<file path="config.mk">
export PLATFORM = ihp-sg13g2
export DESIGN_NAME = ahb_ssram_ctrl_flat
export DESIGN_NICKNAME = d
export VERILOG_FILES = /design/src/rtl/ahb_ssram_pkg.sv /design/src/rtl/ahb_ssram_ctrl_if.sv /design/src/rtl/ahb_ssram_wbuf.sv /design/src/rtl/ahb_ssram_ctrl.sv /design/src/flat_wrapper.sv
export SDC_FILE = /design/constraint.sdc
export NUM_CORES = 1
export LEC_CHECK = 0
export BUFFER_PORTS_ARGS = -buffer_cell sg13g2_buf_2
export CAP_MARGIN = 20
export CORE_MARGIN = 17
export CORE_UTILIZATION = 23
export DETAILED_ROUTE_END_ITERATION = 10
export SLEW_MARGIN = 25
export SYNTH_ARGS = -nofsm -noshare
export SYNTH_HDL_FRONTEND = slang
export SYNTH_SLANG_ARGS = --single-unit
</file>
<file path="constraint.sdc">
create_clock -name HCLK -period 1.3 [get_ports HCLK]
set_clock_uncertainty 0.1 [all_clocks]
set_input_delay 0.195 -clock HCLK [delete_from_list [all_inputs] [get_ports HCLK]]
set_output_delay 0.195 -clock HCLK [all_outputs]
set_load 0.02 [all_outputs]
</file>
<file path="src/rtl/ahb_ssram_pkg.sv">
// Shared definitions for the AHB-Lite to synchronous SRAM controller:
// bus encodings, controller states, the data width and the byte-lane mask helper.
package ahb_ssram_pkg;

  localparam int DATA_W = 32;

  localparam logic [1:0] HTRANS_IDLE   = 2'b00;
  localparam logic [1:0] HTRANS_BUSY   = 2'b01;
  localparam logic [1:0] HTRANS_NONSEQ = 2'b10;
  localparam logic [1:0] HTRANS_SEQ    = 2'b11;

  localparam logic [2:0] HSIZE_BYTE = 3'd0;
  localparam logic [2:0] HSIZE_HALF = 3'd1;
  localparam logic [2:0] HSIZE_WORD = 3'd2;

  typedef enum logic [2:0] {
    ST_IDLE    = 3'd0,
    ST_RMW_RD  = 3'd1,
    ST_RMW_MRG = 3'd2,
    ST_ERR1    = 3'd3,
    ST_ERR2    = 3'd4
  } state_e;

  // Little-endian byte lanes touched by a transfer of the given size.
  function automatic logic [3:0] byte_mask(input logic [2:0] size, input logic [1:0] addr_lo);
    logic [3:0] m;
    case (size)
      HSIZE_BYTE: m = 4'b0001 << addr_lo;
      HSIZE_HALF: m = 4'b0011 << {addr_lo[1], 1'b0};
      default:    m = 4'hF;
    endcase
    return m;
  endfunction

endpackage

</file>
<file path="src/rtl/ahb_ssram_ctrl_if.sv">
// AHB-Lite slave-side bus bundle for the SSRAM controller.
interface ahb_ssram_ctrl_if;
  logic        HSEL;
  logic [31:0] HADDR;
  logic [1:0]  HTRANS;
  logic        HWRITE;
  logic [2:0]  HSIZE;
  logic [31:0] HWDATA;
  logic        HREADY;
  logic [31:0] HRDATA;
  logic        HREADYOUT;
  logic        HRESP;

  modport slave (
    input  HSEL, HADDR, HTRANS, HWRITE, HSIZE, HWDATA, HREADY,
    output HRDATA, HREADYOUT, HRESP
  );

  modport master (
    output HSEL, HADDR, HTRANS, HWRITE, HSIZE, HWDATA, HREADY,
    input  HRDATA, HREADYOUT, HRESP
  );
endinterface

</file>
<file path="src/rtl/ahb_ssram_wbuf.sv">
// One-entry posted write buffer: holds a write that lost the RAM port to a
// read, drains it when the port is free, and forwards it to reads that hit.
module ahb_ssram_wbuf
  import ahb_ssram_pkg::*;
#(
  parameter int ADDR_WIDTH = 10
) (
  input  logic                  clk,
  input  logic                  rst_n,
  input  logic                  load,
  input  logic [ADDR_WIDTH-1:0] load_addr,
  input  logic [DATA_W-1:0]     load_data,
  input  logic [3:0]            load_mask,
  input  logic                  port_busy,
  input  logic [ADDR_WIDTH-1:0] fwd_addr,
  input  logic [DATA_W-1:0]     ram_dout,
  output logic                  drain,
  output logic [ADDR_WIDTH-1:0] buf_addr,
  output logic [DATA_W-1:0]     buf_data,
  output logic [DATA_W-1:0]     fwd_data
);

  logic       buf_valid;
  logic [3:0] buf_mask;

  // A full-word entry is written back whenever nobody else owns the port.
  assign drain = buf_valid & (&buf_mask) & ~port_busy;

  // Read hits on the pending entry return the buffered word, not stale RAM.
  assign fwd_data = (buf_valid && (buf_addr == fwd_addr)) ? buf_data : ram_dout;

  // Entry valid flag: set on load, cleared once drained.
  always_ff @(posedge clk or negedge rst_n) begin
    if (!rst_n) begin
      buf_valid <= 1'b0;
    end else if (load) begin
      buf_valid <= 1'b1;
    end else if (drain) begin
      buf_valid <= 1'b0;
    end
  end

  // Entry payload, captured on load only.
  always_ff @(posedge clk) begin
    if (load) begin
      buf_addr <= load_addr;
      buf_data <= load_data;
      buf_mask <= load_mask;
    end
  end

endmodule

</file>
<file path="src/rtl/ahb_ssram_ctrl.sv">
// AHB-Lite slave front end for a single-port write-first synchronous RAM.
// Word reads/writes run with zero wait states; a write whose data phase
// collides with a read address phase is parked in ahb_ssram_wbuf.
// Build option: define AHB_SSRAM_RMW_EN to service byte/halfword writes by
// read-modify-write (one wait state); otherwise they get an ERROR response.
module ahb_ssram_ctrl
  import ahb_ssram_pkg::*;
#(
  parameter int ADDR_WIDTH = 10
) (
  input  logic                  HCLK,
  input  logic                  HRESETn,
  ahb_ssram_ctrl_if.slave       bus,
  output logic                  ram_en,
  output logic                  ram_we,
  output logic [ADDR_WIDTH-1:0] ram_addr,
  output logic [DATA_W-1:0]     ram_di,
  input  logic [DATA_W-1:0]     ram_dout
);

  localparam logic [3:0] FULL_MASK = 4'hF;

  state_e                  state, state_nxt;
  logic                    accept, illegal, rd_acc;
  logic                    vld_p1, write_p1;
  logic [ADDR_WIDTH-1:0]   addr_p1;
  logic [ADDR_WIDTH-1:0]   rd_word;
  logic                    wr_word, rmw_rd, rmw_mrg;
  logic                    port_busy, buf_load, drain;
  logic [DATA_W-1:0]       load_data, buf_data, fwd_data;
  logic [ADDR_WIDTH-1:0]   buf_addr;
  logic                    unused_bits;

  assign unused_bits = ^{bus.HADDR, bus.HTRANS[0]};

  assign accept  = bus.HSEL & bus.HTRANS[1] & bus.HREADY;
  assign rd_word = bus.HADDR[ADDR_WIDTH+1:2];

`ifdef AHB_SSRAM_RMW_EN
  logic              sub_acc;
  logic [3:0]        mask_p1;
  logic [DATA_W-1:0] merged;

  // Replace only the byte lanes being written.
  function automatic logic [DATA_W-1:0] merge_bytes(input logic [DATA_W-1:0] old_w,
                                                    input logic [DATA_W-1:0] new_w,
                                                    input logic [3:0]        mask);
    logic [DATA_W-1:0] r;
    for (int i = 0; i < 4; i++) begin
      r[8*i +: 8] = mask[i] ? new_w[8*i +: 8] : old_w[8*i +: 8];
    end
    return r;
  endfunction

  assign sub_acc   = accept & ~illegal & bus.HWRITE & (bus.HSIZE != HSIZE_WORD);
  assign rmw_rd    = (state == ST_RMW_RD);
  assign rmw_mrg   = (state == ST_RMW_MRG);
  assign merged    = merge_bytes(ram_dout, bus.HWDATA, mask_p1);
  assign load_data = rmw_mrg ? merged : bus.HWDATA;

  // Byte lanes of the pending sub-word write.
  always_ff @(posedge HCLK) begin
    if (bus.HREADY) begin
      mask_p1 <= byte_mask(bus.HSIZE, bus.HADDR[1:0]);
    end
  end
`else
  assign rmw_rd    = 1'b0;
  assign rmw_mrg   = 1'b0;
  assign load_data = bus.HWDATA;
`endif

  // Illegal sizes and misaligned halfwords are refused before touching the RAM.
  always_comb begin
    illegal = (bus.HSIZE > HSIZE_WORD) ||
              ((bus.HSIZE == HSIZE_HALF) && bus.HADDR[0]);
`ifndef AHB_SSRAM_RMW_EN
    if (bus.HWRITE && (bus.HSIZE != HSIZE_WORD)) illegal = 1'b1;
`endif
  end

  assign rd_acc = accept & ~illegal & ~bus.HWRITE;

  // Address phase -> data phase: remember what the bus committed to.
  always_ff @(posedge HCLK or negedge HRESETn) begin
    if (!HRESETn) begin
      vld_p1 <= 1'b0;
    end else if (bus.HREADY) begin
      vld_p1 <= accept & ~illegal;
    end
  end

  // Data-phase address and direction, captured with the transfer.
  always_ff @(posedge HCLK) begin
    if (bus.HREADY) begin
      write_p1 <= bus.HWRITE;
      addr_p1  <= rd_word;
    end
  end

  // A word write completes in its (single) data phase cycle.
  assign wr_word = vld_p1 & write_p1 & (state == ST_IDLE);

  // Next-state logic: error and RMW sequences are entered on acceptance.
  always_comb begin
    state_nxt = ST_IDLE;
    case (state)
      ST_ERR1:    state_nxt = ST_ERR2;
`ifdef AHB_SSRAM_RMW_EN
      ST_RMW_RD:  state_nxt = ST_RMW_MRG;
`endif
      default: begin
        if (accept && illegal) state_nxt = ST_ERR1;
`ifdef AHB_SSRAM_RMW_EN
        else if (sub_acc)      state_nxt = ST_RMW_RD;
`endif
      end
    endcase
  end

  // Controller state register.
  always_ff @(posedge HCLK or negedge HRESETn) begin
    if (!HRESETn) state <= ST_IDLE;
    else          state <= state_nxt;
  end

  // Write data that cannot reach the RAM this cycle (a read owns the port)
  // is parked; otherwise it is written straight through.
  assign port_busy = rmw_rd | rd_acc | wr_word | rmw_mrg;
  assign buf_load  = (wr_word | rmw_mrg) & rd_acc;

  ahb_ssram_wbuf #(.ADDR_WIDTH(ADDR_WIDTH)) u_wbuf (
    .clk       (HCLK),
    .rst_n     (HRESETn),
    .load      (buf_load),
    .load_addr (addr_p1),
    .load_data (load_data),
    .load_mask (FULL_MASK),
    .port_busy (port_busy),
    .fwd_addr  (addr_p1),
    .ram_dout  (ram_dout),
    .drain     (drain),
    .buf_addr  (buf_addr),
    .buf_data  (buf_data),
    .fwd_data  (fwd_data)
  );

  // RAM port arbitration: RMW read, then read address phase, then direct write, then drain.
  always_comb begin
    ram_en   = 1'b0;
    ram_we   = 1'b0;
    ram_addr = rd_word;
    ram_di   = buf_data;
    if (rmw_rd) begin
      ram_en   = 1'b1;
      ram_addr = addr_p1;
    end else if (rd_acc) begin
      ram_en   = 1'b1;
      ram_addr = rd_word;
    end else if (wr_word || rmw_mrg) begin
      ram_en   = 1'b1;
      ram_we   = 1'b1;
      ram_addr = addr_p1;
      ram_di   = load_data;
    end else if (drain) begin
      ram_en   = 1'b1;
      ram_we   = 1'b1;
      ram_addr = buf_addr;
      ram_di   = buf_data;
    end
  end

  assign bus.HRDATA    = (vld_p1 && !write_p1) ? fwd_data : '0;
  assign bus.HREADYOUT = ~((state == ST_RMW_RD) || (state == ST_ERR1));
  assign bus.HRESP     = (state == ST_ERR1) || (state == ST_ERR2);

endmodule

</file>
<file path="src/flat_wrapper.sv">
// flat-port wrapper written by rule: the top's interface ports become plain ports
module ahb_ssram_ctrl_flat import ahb_ssram_pkg::*;
#(
  parameter int ADDR_WIDTH = 10
)
  (HCLK, HRESETn, ram_en, ram_we, ram_addr, ram_di, ram_dout, bus_HSEL, bus_HADDR, bus_HTRANS, bus_HWRITE, bus_HSIZE, bus_HWDATA, bus_HREADY, bus_HRDATA, bus_HREADYOUT, bus_HRESP);
  ahb_ssram_ctrl_if bus_i ();
  input  logic HCLK;
  input  logic HRESETn;
  output logic ram_en;
  output logic ram_we;
  output logic [ADDR_WIDTH-1:0] ram_addr;
  output logic [DATA_W-1:0] ram_di;
  input  logic [DATA_W-1:0] ram_dout;
  input wire logic [$bits(bus_i.HSEL)-1:0] bus_HSEL;
  input wire logic [$bits(bus_i.HADDR)-1:0] bus_HADDR;
  input wire logic [$bits(bus_i.HTRANS)-1:0] bus_HTRANS;
  input wire logic [$bits(bus_i.HWRITE)-1:0] bus_HWRITE;
  input wire logic [$bits(bus_i.HSIZE)-1:0] bus_HSIZE;
  input wire logic [$bits(bus_i.HWDATA)-1:0] bus_HWDATA;
  input wire logic [$bits(bus_i.HREADY)-1:0] bus_HREADY;
  output wire logic [$bits(bus_i.HRDATA)-1:0] bus_HRDATA;
  output wire logic [$bits(bus_i.HREADYOUT)-1:0] bus_HREADYOUT;
  output wire logic [$bits(bus_i.HRESP)-1:0] bus_HRESP;
  assign bus_i.HSEL = bus_HSEL;
  assign bus_i.HADDR = bus_HADDR;
  assign bus_i.HTRANS = bus_HTRANS;
  assign bus_i.HWRITE = bus_HWRITE;
  assign bus_i.HSIZE = bus_HSIZE;
  assign bus_i.HWDATA = bus_HWDATA;
  assign bus_i.HREADY = bus_HREADY;
  assign bus_HRDATA = bus_i.HRDATA;
  assign bus_HREADYOUT = bus_i.HREADYOUT;
  assign bus_HRESP = bus_i.HRESP;
  ahb_ssram_ctrl #(.ADDR_WIDTH(ADDR_WIDTH)) u_core (.HCLK(HCLK), .HRESETn(HRESETn), .bus(bus_i), .ram_en(ram_en), .ram_we(ram_we), .ram_addr(ram_addr), .ram_di(ram_di), .ram_dout(ram_dout));
endmodule
</file>
==> results.sh, run 1 <==
export IMPL_worstSkewPairLatency_ns=0.29
export IMPL_power_leakage_uw=1.157
export IMPL_fin_setup_tns_ns=-21.24
export IMPL_seq_area_frac_synth_pct=41.47
export IMPL_p_clk_share_pct=46.5
export IMPL_hold_violations=0
export IMPL_antenna_found_initial=0
export IMPL_io_buffers=161
export IMPL_worst_pin_slew_ns=0.2214
export IMPL_drive_above_1_share_pct=38.86
export IMPL_dpl_hpwl_um=13530
export IMPL_hp_class="in2reg"
export IMPL_pwr_share_seq_pct=43.1
export IMPL_hold_end="u_core.u_wbuf.buf_data[1]"
export IMPL_drv_fanout=1
export IMPL_dp_cells=615
export IMPL_r2r_start="u_core.vld_p1"
export IMPL_start_util_pct=23.76
export IMPL_vias=3435
export IMPL_cellPowerDensity_nw_per_um2=480.1
export IMPL_drc=0
export IMPL_core_area_um2=28340
export IMPL_hp_start="bus_HWDATA[1]"
export IMPL_overflow=0
export IMPL_power_switching_uw=1002
export IMPL_fin_nets=793
export IMPL_rows=44
export IMPL_die_area_um2=42070
export IMPL_grt_usage_pct=5.764
export IMPL_crit_path_max_fanout=8
export IMPL_antenna_cells=0
export IMPL_p_sw_share_pct=17.43
export IMPL_finalCritPeriodShare_pct=130.3
export IMPL_fin_crit_ns=1.693
export IMPL_final_cells=700
export IMPL_worst_setup_path_end_kind="output pin"
export IMPL_grt_pass1_vias=3771
export IMPL_totalWireLength_um=18560
export IMPL_r2r_cells=8
export IMPL_vdd_drop_max_v=0.006194
export IMPL_cts_sinks=57
export IMPL_cts_buffers=17
export IMPL_rrSetupSlack_ns=0.07
export IMPL_combPwrFrac_pct=10.4
export IMPL_use_metal2_pct=14.16
export IMPL_taps=0
export IMPL_syn_area_per_cell_um2=19.40
export IMPL_clock_fmax_mhz=590.5
export IMPL_hold_depth=2
export IMPL_io_pins=184
export IMPL_wl_per_cell_um=26.52
export IMPL_failed_checks="fanout limit, setup timing"
export IMPL_grt_max_degree=17
export IMPL_clock_path_buffers=2
export IMPL_dr_pass1_iters=4
export IMPL_busiest_layer="Metal2"
export IMPL_utilization_pct=42.27
export IMPL_layout_commonest_cell="buf_2"
export IMPL_cts_tree="built"
export IMPL_critPathRequiredTime_ns=1.00
export IMPL_grt_pass1_wl_um=26740
export IMPL_use_metal3_pct=9.387
export IMPL_root_buffer="buf_8"
export IMPL_p_int_uw=4747
export IMPL_critPathLaunchType="flop"
export IMPL_rsz0062_at_grt="true"
export IMPL_metal4_usage_pct=0.01055
export IMPL_drt_iter0_markers=118
export IMPL_criticalPathCategory="reg2out"
export IMPL_slew_headroom_pct=91.17
export IMPL_worstPathArrival_ns=1.40
export IMPL_viasPerCell=4.907
export IMPL_layout_common_cells="buf_2 (115), mux2_1 (83), buf_8 (77)"
export IMPL_area_delta_synth_final_pct=77.90
export IMPL_setup_viol=75
export IMPL_status="complete, but fails checks"
export IMPL_maxCapViolations=0
export IMPL_slew_viol_final=0
export IMPL_setup_slack_ns=-0.3934
export IMPL_ys_warn_count=1
export IMPL_fp_dieW_um=205.1
export IMPL_reg2reg_to="u_core.u_wbuf.buf_data[1]"
export IMPL_die_h_um=205.1
export IMPL_ant_nets=0
export IMPL_routabilityCongestion=0.5260
export IMPL_synthesis_area_um2=6733
export IMPL_clkTransAtPathRegs_ns=0.03
export IMPL_ys_types=28
export IMPL_netlist_instances=347
export IMPL_synth_seq_cells=57
export IMPL_cts_htree_levels=4
## synth_stat cells (all sizes together)
cell type / n / area share [%]
mux2: 117 / 32
dfrbpq: 57 / 41
and3: 2 / 0.38
nor2b: 2 / 0.27
nand4: 3 / 0.49
a21oi: 1 / 0.13
or2: 1 / 0.13
nand2b: 2 / 0.27
a21o: 1 / 0.19
a22oi: 10 / 1.6
nor3: 1 / 0.24
tiehi: 1 / 0.11
nand3: 4 / 0.54
nand2: 2 / 0.27
nor2: 2 / 0.27
inv: 15 / 1.2
nand3b: 10 / 1.9
buf: 26 / 5.9
xnor2: 10 / 2.2
and2: 66 / 8.9
xor2: 1 / 0.22
o21ai: 13 / 1.8
## registers in the layout, indices dropped and copies added, names as in the netlist
signal                   count
u_core.u_wbuf.buf_valid      1
u_core.u_wbuf.buf_addr      10
u_core.addr_p1              10
u_core.state                 2
u_core.write_p1              1
u_core.u_wbuf.buf_data      32
u_core.vld_p1                1
## metrics by stage
step | hold slack, ns | total power, uW | setup WS [ns] | area, um^2
2_1_floorplan | 0.1620 | 2714 | -0.007323 | 7171
3_3_place_gp | 0.2219 | 2926 | -0.1941 | 9224
3_5_place_dp | 0.2231 | 2933 | -0.2241 | 9224
4_1_cts | 0.001538 | 5783 | -0.4526 | 11660
5_1_grt | 0.01882 | 5954 | -0.5298 | 11980
6_report | 0.04431 | 5751 | -0.3934 | 11980
## metal layers
layer	up-vias	wire length, um
Metal1	1892	-
Metal3	20	8143
Metal2	1523	10320
Metal4	0	104
Metal5	-	0
## critical path, stage by stage, from the launching register on
cell and delay, ns:
dfrbpq_2 0.19, xnor2_1 0.09, nand4_1 0.17, nor3_2 0.13
buf_8 0.15, buf_16 0.10, mux2_2 0.19, buf_8 0.09
## cells by family (layout without fill, tap and decap cells)
group	count (synthesis)	after routing	share of synthesized area (%)
compound gates	25	25	3.686
xor+xnor	11	11	2.371
buf+inv	41	342	7.087
flops	57	57	41.47
mux	117	117	31.64
other cells	1	53	0.1078
simple gates	95	95	13.64
## worst max-delay path by stage
stage | start | endpoint | slack (ns) | depth (start not counted)
2_1_floorplan | u_core.u_wbuf.buf_addr[1] | bus_HRDATA[10] | -0.007 | 5
3_3_place_gp | bus_HSIZE[1] | ram_di[24] | -0.19 | 8
3_5_place_dp | bus_HSIZE[1] | ram_di[24] | -0.22 | 8
4_1_cts | u_core.addr_p1[0] | bus_HRDATA[16] | -0.45 | 7
5_1_grt | u_core.u_wbuf.buf_addr[1] | bus_HRDATA[12] | -0.53 | 7
6_report | u_core.u_wbuf.buf_addr[1] | bus_HRDATA[12] | -0.39 | 7
## power groups by stage
stage / registers [uW] / clock network, uW / logic [uW]
2_1_floorplan: 2500 / 0 / 215
3_3_place_gp: 2500 / 0 / 429
3_5_place_dp: 2500 / 0 / 435
4_1_cts: 2480 / 2740 / 565
5_1_grt: 2480 / 2830 / 643
6_report: 2480 / 2670 / 599
## final cells by class
type	instances	area [um^2]
Clock buffer	25	807.4
Clock inverter	7	38.10
Fill cell	1684	16360
Inverter	15	83.46
Multi-Input combinational cell	248	3522
Sequential cell	57	2801
Tie cell	53	384.7
Timing Repair Buffer	295	4342
## repair_timing
item                                    CTS  global route
endpoints found under the hold margin    42             3
setup buffers                             9             2
gates resized for setup                  77            22
hold buffers                             39             3
pin swaps                                16            12
endpoints found under the setup margin   76           102
No activity file was read; power rests on OpenSTA's default activity.
==> run 2: changes to the inputs <==
- CORE_MARGIN: 17 -> unset
==> run 2 against run 1 <==
  * The flow still finishes with violations (fanout limit, setup timing)
  * Clock power is essentially flat
  * Critical path depth up 1
  * Hold slack worse by 0.027 ns
  * Worst setup slack got worse by 0.019 ns
  * Cell count up 0.14%
  * Via count down 0.82%
  * Critical endpoint unchanged
==> results.sh, run 2 (same netlist as run 1, synthesis figures left out) <==
export IMPL_die_area_um2=42480
export IMPL_critPathLaunchType="flop"
export IMPL_taps=0
export IMPL_reg2reg_to="u_core.u_wbuf.buf_addr[2]"
export IMPL_antenna_cells=0
export IMPL_root_buffer="buf_8"
export IMPL_fillers=1693
export IMPL_grt_pass1_wl_um=25730
export IMPL_combPwrFrac_pct=10.1
export IMPL_start_util_pct=23.76
export IMPL_setup_slack_ns=-0.4129
export IMPL_cellPowerDensity_nw_per_um2=492.7
export IMPL_rows=44
export IMPL_crit_path_max_fanout=8
export IMPL_cts_tree="built"
export IMPL_clkTransAtPathRegs_ns=0.03
export IMPL_worstPathArrival_ns=1.42
export IMPL_slew_headroom_pct=89.96
export IMPL_grt_pass1_vias=3668
export IMPL_place_ws_ns=-0.3435
export IMPL_r2r_start="u_core.vld_p1"
export IMPL_rsz0062_at_grt="true"
export IMPL_crit_end="bus_HRDATA[12]"
export IMPL_slew_viol_final=0
export IMPL_io_pins=184
export IMPL_hold_violations=0
export IMPL_cpMostUsedCell="buf_8"
export IMPL_failed_checks="fanout limit, setup timing"
export IMPL_pwr_share_seq_pct=43.3
export IMPL_p_int_uw=4730
export IMPL_use_metal2_pct=13.35
export IMPL_largest_registers="u_core.u_wbuf.buf_data x32, u_core.addr_p1 x10, u_core.u_wbuf.buf_addr x10"
export IMPL_clock_fmax_mhz=583.8
export IMPL_worstSkewPairLatency_ns=0.29
export IMPL_vias=3407
export IMPL_fp_dieW_um=206.1
export IMPL_critPathRequiredTime_ns=1.00
export IMPL_cts_htree_levels=4
export IMPL_utilization_pct=40.95
export IMPL_dpl_hpwl_um=13090
export IMPL_area_delta_synth_final_pct=72.38
export IMPL_totalWireLength_um=17740
export IMPL_die_h_um=206.1
export IMPL_cts_sinks=57
export IMPL_regMostFlops="u_core.u_wbuf.buf_data"
export IMPL_clock_path_buffers=2
export IMPL_grt_usage_pct=5.477
export IMPL_critPathLaunch="u_core.addr_p1[9]"
export IMPL_drt_iter0_markers=80
export IMPL_critPathMaxStageDelay_ns=0.19
export IMPL_viasPerCell=4.860
export IMPL_p_total_uw=5719
export IMPL_layout_commonest_cell="buf_2"
export IMPL_fin_crit_ns=1.713
export IMPL_rrSetupSlack_ns=0.07
export IMPL_drv_fanout=1
export IMPL_maxCapViolations=0
export IMPL_vdd_drop_max_v=0.007855
export IMPL_core_area_um2=28340
export IMPL_overflow=0
export IMPL_busiest_layer="Metal2"
export IMPL_status="complete, but fails checks"
export IMPL_drc=0
export IMPL_r2r_cells=8
export IMPL_cts_buffers=17
export IMPL_io_buffers=161
export IMPL_use_metal3_pct=8.929
export IMPL_worst_pin_slew_ns=0.2516
export IMPL_worst_setup_path_end_kind="output pin"
export IMPL_layout_common_cells="buf_2 (134), mux2_1 (83), and2_1 (65)"
export IMPL_ant_nets=0
export IMPL_largest_reg_flops=32
export IMPL_power_leakage_uw=1.173
export IMPL_wl_per_cell_um=25.31
export IMPL_p_clk_share_pct=46.6
export IMPL_routabilityCongestion=0.5373
export IMPL_metal4_usage_pct=0.07324
export IMPL_dr_pass1_iters=4
export IMPL_p_sw_share_pct=17.27
export IMPL_criticalPathCategory="reg2out"
export IMPL_power_switching_uw=987.7
export IMPL_grt_max_degree=17
export IMPL_path_cells="xnor2_1, nand4_1, nor3_2, buf_8, buf_8, buf_16, mux2_2, buf_8"
export IMPL_slowest_stage="dfrbpq_1"
export IMPL_drive_above_1_share_pct=37.66
export IMPL_fin_nets=794
export IMPL_antenna_found_initial=0
export IMPL_hp_class="in2reg"
export IMPL_finalCritPeriodShare_pct=131.8
export IMPL_setup_viol=75
-- run 2: how the worst min path moves through the flow --
stage / from / endpoint / slack [ns] / cells after the start
global route: bus_HADDR[10] / u_core.addr_p1[8] / 0.0003 / 2
floorplan: u_core.state[2] / u_core.state[2] / 0.16 / 1
global placement: u_core.vld_p1 / u_core.vld_p1 / 0.20 / 2
detailed placement: u_core.vld_p1 / u_core.vld_p1 / 0.20 / 2
finish: bus_HADDR[10] / u_core.addr_p1[8] / 0.02 / 2
CTS: bus_HADDR[10] / u_core.addr_p1[8] / 0.002 / 2
-- run 2: routing by layer --
layer	vias up	wire length [um]
Metal1	1888	-
Metal5	-	0
Metal4	0	130
Metal3	23	7822
Metal2	1496	9786
-- run 2: power by group through the flow --
stage / combinational (uW) / clock, uW / sequential (uW)
after floorplan: 215 / 0 / 2500
after global placement: 438 / 0 / 2500
after detailed placement: 443 / 0 / 2500
after CTS: 565 / 2740 / 2480
after global routing: 622 / 2820 / 2480
final: 578 / 2660 / 2480
-- run 2: per-stage QoR --
step / hold WS, ns / area [um^2] / setup TNS (ns) / instances
global placement: 0.1952 / 9228 / -10.82 / 612
floorplan: 0.1620 / 7171 / -0.2197 / 399
detailed placement: 0.1985 / 9235 / -13.98 / 613
global route: 0.0003154 / 11610 / -30.46 / 701
finish: 0.01777 / 11610 / -22.58 / 701
CTS: 0.001675 / 11310 / -26.19 / 695
-- run 2: timing repair --
| action | in CTS | in global routing |
|---|---|---|
| gates cloned | 0 | 0 |
| pin swaps | 8 | 6 |
| hold endpoints to repair | 45 | 0 |
| setup buffers | 8 | 6 |
| endpoints found under the setup margin | 75 | 83 |
| hold buffers | 42 | 0 |
| resized for setup | 42 | 19 |
-- run 2: area by class of cell --
cell class	instances	area [um^2]	area share [%]
multi-input cells	248	3516	30.30
clock buffers	25	807.4	6.956
clock inverters	7	38.10	0.3283
tie cells	53	384.7	3.314
inverters	15	81.65	0.7035
repair buffers	296	3979	34.28
flip-flops and latches	57	2800	24.12
-- run 2: worst max-delay path: cells and delay by family, from the launching register on --
kind / cells / cell delay [ns]
flip-flops: 1 / 0.19
AND/OR/NAND/NOR: 2 / 0.28
buffers and inverters: 4 / 0.37
XOR/XNOR: 1 / 0.09
multiplexers: 1 / 0.18
==> run 3: changes to the inputs <==
--- a/constraint.sdc
+++ b/constraint.sdc
@@ -3,3 +3,3 @@
 set_input_delay 0.195 -clock HCLK [delete_from_list [all_inputs] [get_ports HCLK]]
 set_output_delay 0.195 -clock HCLK [all_outputs]
-set_load 0.02 [all_outputs]
+set_load 0.01 [all_outputs]
==> run 3 against run 2 <==
  * Critical endpoint is now bus_HRDATA[10]
  * Combinational power down 12%
  * Sequential share of layout area grew 1.4 points
  * Count of clock-buffer cells in the layout shrank 8
  * The run still ends with fanout limit, setup timing unresolved
  * Design area fell by 5.4%
  * Global-route usage about the same
  * First-iteration DRC count increased by 29%
  * Flip-flop and latch count unchanged
  * Core utilization down 2.2 points
  * Die area unchanged
==> results.sh, run 3 (same netlist as run 1, synthesis figures left out) <==
export IMPL_worst_pin_slew_ns=0.2647
export IMPL_postPlaceCellArea_um2=9166
export IMPL_taps=0
export IMPL_die_h_um=206.1
export IMPL_root_buffer="buf_8"
export IMPL_layout_common_cells="buf_2 (174), mux2_1 (113), and2_1 (64)"
export IMPL_largest_reg_flops=32
export IMPL_hold_violations=0
export IMPL_drc=0
export IMPL_power_leakage_uw=1.187
export IMPL_status="complete, but fails checks"
export IMPL_cts_buffers=17
export IMPL_dr_pass1_iters=4
export IMPL_final_cells=686
export IMPL_finalCritPeriodShare_pct=128.9
export IMPL_antenna_found_initial=0
export IMPL_fin_nets=787
export IMPL_utilization_pct=38.75
export IMPL_drive_above_1_share_pct=35.13
export IMPL_clock_path_buffers=2
export IMPL_critPathRequiredTime_ns=1.00
export IMPL_crit_path_max_fanout=8
export IMPL_cellPowerDensity_nw_per_um2=504.9
export IMPL_slew_headroom_pct=89.44
export IMPL_dpl_hpwl_um=13580
export IMPL_routabilityCongestion=0.5236
export IMPL_grt_usage_pct=5.514
export IMPL_start_util_pct=23.76
export IMPL_grt_pass1_vias=3799
export IMPL_setup_slack_ns=-0.3752
export IMPL_slew_viol_final=0
export IMPL_whs_ns=0.02197
export IMPL_wl_per_cell_um=25.70
export IMPL_largest_registers="u_core.u_wbuf.buf_data x32, u_core.addr_p1 x10, u_core.u_wbuf.buf_addr x10"
export IMPL_setup_viol=75
export IMPL_clkTransAtPathRegs_ns=0.03
export IMPL_p_total_uw=5544
export IMPL_io_buffers=161
export IMPL_viasPerCell=4.943
export IMPL_criticalPathCategory="reg2out"
export IMPL_worst_setup_path_end_kind="output pin"
export IMPL_layout_commonest_cell="buf_2"
export IMPL_fp_dieW_um=206.1
export IMPL_cts_htree_levels=4
export IMPL_rsz0062_at_grt="true"
export IMPL_clock_fmax_mhz=596.9
export IMPL_maxCapViolations=0
export IMPL_io_pins=184
export IMPL_antenna_cells=0
export IMPL_regMostFlops="u_core.u_wbuf.buf_data"
export IMPL_drv_fanout=1
export IMPL_drt_iter0_markers=103
export IMPL_cts_tree="built"
export IMPL_rows=44
export IMPL_grt_pass1_wl_um=25910
export IMPL_overflow=0
export IMPL_ant_nets=0
export IMPL_totalWireLength_um=17630
export IMPL_worstSkewPairLatency_ns=0.29
export IMPL_core_area_um2=28340
export IMPL_die_area_um2=42480
export IMPL_grt_max_degree=17
export IMPL_area_delta_synth_final_pct=63.08
export IMPL_dp_cells=613
export IMPL_failed_checks="fanout limit, setup timing"
export IMPL_vias=3391
export IMPL_vdd_drop_max_v=0.007878
export IMPL_fin_crit_ns=1.675
export IMPL_stdcell_area_um2=10980
export IMPL_hp_class="in2reg"
export IMPL_critPathLaunchType="flop"
export IMPL_cts_sinks=57
export IMPL_worstPathArrival_ns=1.38
[run 3: changes by cell type in the layout (fill, tap and decap cells not counted), sizes merged]
cell | before | now
dlygate4sd3 | 42 | 39
buf | 279 | 267
[run 3: area by class of cell]
type                            count  area (um^2)
Clock buffer                       17        749.3
Timing Repair Buffer              289         3455
Multi-Input combinational cell    248         3467
Inverter                           15        83.46
Sequential cell                    57         2803
Fill cell                        1745        17360
Tie cell                           53        384.7
Clock inverter                      7        38.10
[run 3: path summary, 6_finish.rpt]
path	startpoint	endpoint	slack (ns)	depth (start not counted)
max in group asynchronous	HRESETn	u_core.u_wbuf.buf_valid	0.71	2
worst max register to register	u_core.write_p1	u_core.u_wbuf.buf_data[9]	0.05	8
min in group asynchronous	HRESETn	u_core.vld_p1	0.37	2
worst min register to register	u_core.write_p1	u_core.write_p1	0.23	1
worst max-delay path	u_core.addr_p1[0]	bus_HRDATA[10]	-0.38	7
worst min-delay path	bus_HWRITE	u_core.write_p1	0.02	2
[run 3: timing repair]
item | CTS | global route
gates resized for setup | 21 | 16
cloned | 0 | 0
pin swaps | 15 | 5
endpoints found under the setup margin | 76 | 76
setup buffers | 8 | 4
hold buffers | 38 | 1
hold endpoints to repair | 41 | 1
[run 3: report_power, final]
| group | internal [uW] | total (uW) | switching, uW |
|---|---|---|---|
| registers | 2450 | 2480 | 26.5 |
| logic | 318 | 508 | 190 |
| clock network | 1850 | 2560 | 702 |
[run 3: metrics by stage]
stage	worst slack [ns]	setup TNS (ns)
after floorplan	0.0002911	0
after global routing	-0.5080	-29.17
after detailed placement	-0.1823	-13.73
after CTS	-0.4213	-22.81
after global placement	-0.1534	-11.57
final	-0.3752	-20.89
[run 3: per-layer routing]
metal	GRT usage [%]	vias to the layer above	wire, um
Metal1	-	1868	-
Metal2	12.81	1503	9295
Metal3	9.541	20	8174
Metal4	0	0	158
Metal5	0	-	0
[run 3: critical path, cell delays in order, from the launching register on]
cell      delay, ns
dfrbpq_1       0.18
xnor2_1        0.10
nand4_1        0.16
nor3_2         0.17
buf_8          0.14
buf_8          0.10
mux2_1         0.16
buf_2          0.09
